<file path="config.mk">
export PLATFORM = ihp-sg13g2
export DESIGN_NAME = decompress_stream
export DESIGN_NICKNAME = d
export VERILOG_FILES = /design/src/rtl/decompress_stream.sv
export SDC_FILE = /design/constraint.sdc
export NUM_CORES = 1
export LEC_CHECK = 0
export BUFFER_PORTS_ARGS = -buffer_cell sg13g2_buf_4
export CAP_MARGIN = 20
export CORE_UTILIZATION = 54
export CTS_CLUSTER_DIAMETER = 200
export DETAILED_ROUTE_END_ITERATION = 7
export PLACE_DENSITY = 0.79
export SLEW_MARGIN = 20
export SYNTH_ARGS = -nofsm -noshare
export SYNTH_HDL_FRONTEND = slang
export SYNTH_SLANG_ARGS = --single-unit
</file>
<file path="constraint.sdc">
create_clock -name clk -period 1.4 [get_ports clk]
set_input_delay 0.14 -clock clk [delete_from_list [all_inputs] [get_ports clk]]
set_output_delay 0.14 -clock clk [all_outputs]
set_load 0.02 [all_outputs]
</file>
<file path="src/rtl/decompress_stream.sv">
// Two-stage decompressor: (x*Q + 2^(D-1)) >> D with a running output index.
// Define DECOMPRESS_LAST_CHECK_EN to add the sticky in_last mismatch flag err.
module decompress_stream #(
  parameter int D          = 10,
  parameter int Q          = 3329,
  parameter int NUM_COEFFS = 256
) (
  input  logic         clk,
  input  logic         rst_n,
  input  logic         flush,
  input  logic         in_valid,
  output logic         in_ready,
  input  logic [D-1:0] in_coeff,
  input  logic         in_last,
  output logic         out_valid,
  input  logic         out_ready,
  output logic [11:0]  out_coeff,
  output logic [7:0]   out_index,
  output logic         out_last
`ifdef DECOMPRESS_LAST_CHECK_EN
  ,
  output logic         err
`endif
);

  localparam int PW = D + 12;
  localparam logic [PW-1:0] RND = PW'(1) << (D - 1);
  localparam logic [7:0] LAST = 8'(NUM_COEFFS - 1);

  logic          s1_v;
  logic [PW-1:0] s1_prod;
  logic [PW-1:0] prod;
  logic          in_fire;
  logic          out_fire;
  logic          s2_ld;
  logic [7:0]    cnt_nxt;
  logic          unused_lo;

  assign prod     = PW'(in_coeff) * PW'(Q) + RND;
  assign in_ready = !(s1_v && out_valid && !out_ready);
  assign in_fire  = in_valid && in_ready;
  assign out_fire = out_valid && out_ready;
  assign s2_ld    = s1_v && (!out_valid || out_ready);
  assign cnt_nxt  = (out_index == LAST) ? 8'd0 : out_index + 8'd1;
  assign unused_lo = ^s1_prod[D-1:0];

  // out_index is the output counter itself; it only moves on a handshake
  always_ff @(posedge clk or negedge rst_n) begin
    if (!rst_n) begin
      s1_v      <= 1'b0;
      s1_prod   <= '0;
      out_valid <= 1'b0;
      out_coeff <= '0;
      out_index <= '0;
      out_last  <= 1'b0;
    end else if (flush) begin
      s1_v      <= 1'b0;
      out_valid <= 1'b0;
      out_index <= '0;
      out_last  <= 1'b0;
    end else begin
      if (in_fire) begin
        s1_v    <= 1'b1;
        s1_prod <= prod;
      end else if (s2_ld) begin
        s1_v    <= 1'b0;
      end
      if (s2_ld) begin
        out_valid <= 1'b1;
        out_coeff <= s1_prod[PW-1:D];
      end else if (out_fire) begin
        out_valid <= 1'b0;
      end
      if (out_fire) begin
        out_index <= cnt_nxt;
        out_last  <= (cnt_nxt == LAST);
      end
    end
  end

`ifdef DECOMPRESS_LAST_CHECK_EN
  logic [7:0] in_cnt;

  always_ff @(posedge clk or negedge rst_n) begin
    if (!rst_n) begin
      in_cnt <= '0;
      err    <= 1'b0;
    end else if (flush) begin
      in_cnt <= '0;
      err    <= 1'b0;
    end else if (in_fire) begin
      in_cnt <= (in_cnt == LAST) ? 8'd0 : in_cnt + 8'd1;
      if (in_last != (in_cnt == LAST))
        err <= 1'b1;
    end
  end
`else
  logic unused_last;
  assign unused_last = in_last;
`endif

endmodule

</file>
* Word level (Yosys, flattened, before mapping)
Index checks and enable logic that the tools add are counted.
** Word-level totals
- Bits in registers :: 45
- Latch bits :: 0
- RAM bits :: 0
- ROM bits :: 0
- Input bits :: 16
- Output and inout port bits :: 23
- Word-level logic and storage cells :: 37
- Memories kept :: 0
** Cells by class
- Add/sub/neg operators :: 2
- Multiply operators :: 1
- Div/mod/pow operators :: 0
- $lt $le $gt $ge :: 0
- Equality and inequality tests :: 2
- Shift-type cells :: 0
- Muxes and demuxes :: 11
- Bitwise operators :: 1
- Reduce and logical (&&, ||, !) cells :: 14
** Operators with widths (number)
- 8-bit two-way mux :: 3
- 22-bit by 10-bit adder with 22-bit output (second input constant) :: 1
- 10-bit by 12-bit multiplier with 22-bit output (second input constant) :: 1
- 8-bit == test (second input constant) :: 2
- 8-bit by 1-bit adder with 8-bit output (second input constant) :: 1
- 1-bit two-way mux :: 8
- 3-bit nonzero test :: 2
- 1-bit logical AND :: 5
- 2-bit AND reduction :: 2
- 1-bit zero test :: 3
- 2-bit nonzero test :: 1
- 1-bit logical OR :: 1
- 1-bit NOT :: 1

* Logic depth before layout (Yosys ltp)
- Depth in word-level cells :: 6
- Depth in mapped cells :: 12
- Gate-level depth less buffers :: 9

* Worst setup path after synthesis
OpenSTA, ideal clock, no wires.
- Path type :: input to register
- From :: input port in_coeff[6]
- To :: register s1_prod[20]
- Library setup time :: 0.126 ns
- Arrival :: 1.260 ns
- Required time :: 1.274 ns
- Slack :: 0.014 ns
- Stages on the path :: 10
- Buffers on the path :: 1
- Cell sequence :: buf_8 > nor2b_2 > and2_1 > a221oi_1 > nand3_1 > a22oi_1 > nand4_1 > a21oi_2 > xnor2_1 > o21ai_1
** Between the ends
- Longest elaborated chain between the ends :: 2
** Ends and longest elaborated chain
- start, declared :: line 13 : input logic [D-1:0] in_coeff,
- 10-bit by 12-bit multiplier with 22-bit output :: line 39 : assign prod = PW'(in_coeff) * PW'(Q) + RND;
- 22-bit by 10-bit adder with 22-bit output :: line 39
- end signal, assigned :: line 64 : s1_prod <= prod;
- end, declared :: line 31 : logic [PW-1:0] s1_prod;
Every way passes these cells.
A chain may end at the register's enable or synchronous reset.

* Worst setup path in the final report
- From :: input port in_coeff[3]
- To :: register s1_prod[20]
The elaborated chain is that of the path after synthesis.

==> results.json <==
{
  "dieArea_um2": 17500,
  "yosysUniqueCellTypes": 33,
  "p_clk_share_pct": 15.7,
  "synth_compound_area_share_pct": 16.5,
  "p_comb_share_pct": 27.8,
  "final_cell_mix": "buf_1 (101), buf_4 (45), o21ai_1 (39)",
  "metal4_usage_pct": 0.189,
  "dp_hpwl_mm": 8.41,
  "relSlewSlack_pct": 88.4,
  "ant_nets": 0,
  "synth_nets": 375,
  "htree_levels": 3,
  "power.switching_mw": 0.701,
  "clk_latency_ns": 0.22,
  "synth.area.mux_share_pct": 4.99,
  "period_share_pct": 93.1,
  "initial_core_util_pct": 55.9,
  "overflow": 0,
  "critPathLaunchType": "primary input",
  "fin_crit_ns": 1.30,
  "grt_pass1_vias": 2915,
  "core_um2": 9120,
  "seqPwrFrac_pct": 56.5,
  "synth_area_um2": 5090,
  "gp_congestion": 0.487,
  "row_count": 25,
  "drv_fanout": 0,
  "multiInputGateArea_um2": 2970,
  "outcome": "complete, no violations",
  "synth_xor_area_share_pct": 8.55,
  "drive_above_1_share_pct": 17.0,
  "ioPinCount": 39,
  "p_int_mw": 2.29,
  "grt_first_pass_wirelength_mm": 16.9,
  "drt_pass1_iterations": 4,
  "syn_area_per_cell_um2": 14.2,
  "final_common_cell": "buf_1",
  "regToRegSetupSlack_ns": 0.16,
  "port_buffers": 37,
  "grt_setup_unrepaired": "yes",
  "detail_route.wl_per_cell_um": 20.4,
  "die_h_um": 132,
  "clkTransAtPathRegs_ns": 0.04,
  "switching_share_pct": 23.4,
  "num_vias": 3015,
  "ys.flop_type": "dfrbpq_1",
  "wl_mm": 10.4,
  "pre_cts_ws_ns": -0.197,
  "skew_ns": 0.00234,
  "antenna_found_initial": 0,
  "clock-sinks": 35,
  "hold_path_class": "primary input to flip-flop",
  "seqCellArea_um2": 1710,
  "vdd_ir_drop_max_uv": 7800,
  "cp.arrival_ns": 1.41,
  "worst_slew_pin_slew_ns": 0.290,
  "path_class": "primary input to flip-flop",
  "endpoint_kind": "flip-flop",
  "fillCellCount": 433,
  "areaGrowthSynthToFinish_pct": 29.5,
  "power_mw": 3.00,
  "ys_warn_count": 1,
  "p_per_area_nw_per_um2": 454,
  "crit_required_ns": 1.50,
  "root_buffer": "buf_4",
  "synth-simple-area-share_pct": 27.9,
  "ys_ff_latch": 35,
  "synth_comb_area_leader": "simple AND/OR/NAND/NOR gates",
  "insertedDiodeCount": 0,
  "max_freq_mhz": 767,
  "slew_viol_final": 0,
  "cts_tree": "built",
  "drc": 0,
  "grt_busiest_layer": "Metal2",
  "grt_max_degree": 9,
  "die_w_um": 132,
  "cts_buffers": 9,
  "leakagePower_nw": 205,
  "grt_util_metal2_pct": 22.4,
  "final_nets": 525,
  "hold_viol": 0,
  "synthCells": 359,
  "postCtsHoldBufs": 0,
  "setup_viol": 0,
  "worst_slack_ns": 0.0967,
  "seq_area_frac_synth_pct": 33.7,
  "cts_buffer_depth": 2,
  "viasPerCell": 5.89,
  "taps": 0,
  "grtUsageTotal_pct": 8.22,
  "whs_ns": 0.0736,
  "grtUsagemetal3_pct": 11.7,
  "worst-path-max-fanout": 7,
  "maxCapViolCount": 0,
  "drtIter0Drc": 181
}
area by class of cell:
type / instances / area share, %
clock inverter: 5 / 0.413
inverter: 17 / 1.54
multi-input combinational: 283 / 45.0
clock buffer: 9 / 1.98
sequential: 35 / 26.0
timing repair buffer: 163 / 25.0
worst max-delay path, cell delays in order:
cell and delay [ns]:
buf_4 0.08, nor2b_1 0.13, buf_2 0.12, buf_1 0.07, nand3_1 0.08, nand4_1 0.07, a22oi_1 0.12, o21ai_1 0.13
nand4_1 0.19, a21oi_2 0.11, xnor2_1 0.10, o21ai_1 0.07
registers in the layout, indices dropped and copies added, names as in the netlist:
| name | flops |
|---|---|
| s1_prod | 12 |
| out_valid | 1 |
| out_coeff | 12 |
| out_last | 1 |
| s1_v | 1 |
| out_index | 8 |
cell families (layout without fill, tap and decap cells):
kind of cell    count (synthesis)  after routing
compound gates                 81             81
xor+xnor                       30             30
buf+inv                        41            194
flops                          35             35
mux                            14             14
simple gates                  158            158
stage by stage:
step	setup TNS, ns	std cells	utilization [%]	instance area [um^2]
finish	0	512	72.3	6600
floorplan	0	359	-	5090
detailed placement	-1.03	495	69.1	6300
global route	-0.0210	512	72.3	6600
global placement	-0.483	495	69.1	6300
CTS	0	509	70.9	6460
what timing repair did:
| action | CTS | global route |
|---|---|---|
| setup buffers | 0 | 3 |
| setup endpoints to repair | 0 | 3 |
| resized for setup | 0 | 17 |
worst paths after layout:
kind,startpoint,endpoint,cells after the start
setup / recovery,in_coeff[3],s1_prod[20],12
hold / removal,flush,out_valid,2
setup reg to reg,out_valid,s1_prod[19],6
hold reg to reg,s1_prod[12],s1_prod[12],2
max in group asynchronous,rst_n,s1_prod[14],3
min in group asynchronous,rst_n,out_coeff[8],1
metal layers:
metal,routed length [um],share of wire (%)
Metal3,4320,41
Metal4,432,4.1
Metal2,5670,54
Metal5,0,0
power by group through the flow:
stage	logic [mW]	registers, mW	clock network, mW
floorplan	0.401	1.75	0
global placement	0.786	1.70	0
detailed placement	0.811	1.70	0
CTS	0.818	1.69	0.479
global route	0.908	1.71	0.519
finish	0.831	1.69	0.471
cell usage after synthesis (all sizes together), types with 6 or more instances:
cell type,count,share of area (%)
xor2,9,2.6
xnor2,21,6.0
a21o,8,2.0
a221oi,11,3.1
nor2b,14,2.8
nand2,34,4.8
nor3,10,1.8
buf,24,6.6
nand4,11,2.4
o21ai,39,6.9
a21oi,17,3.1
nor2,32,4.6
dfrbpq,35,34
nand3,15,2.7
a22oi,6,1.3
mux2,14,5.0
nand2b,16,2.8
and2,8,1.4
inv,17,1.9
(Power assumes the default switching activity.)
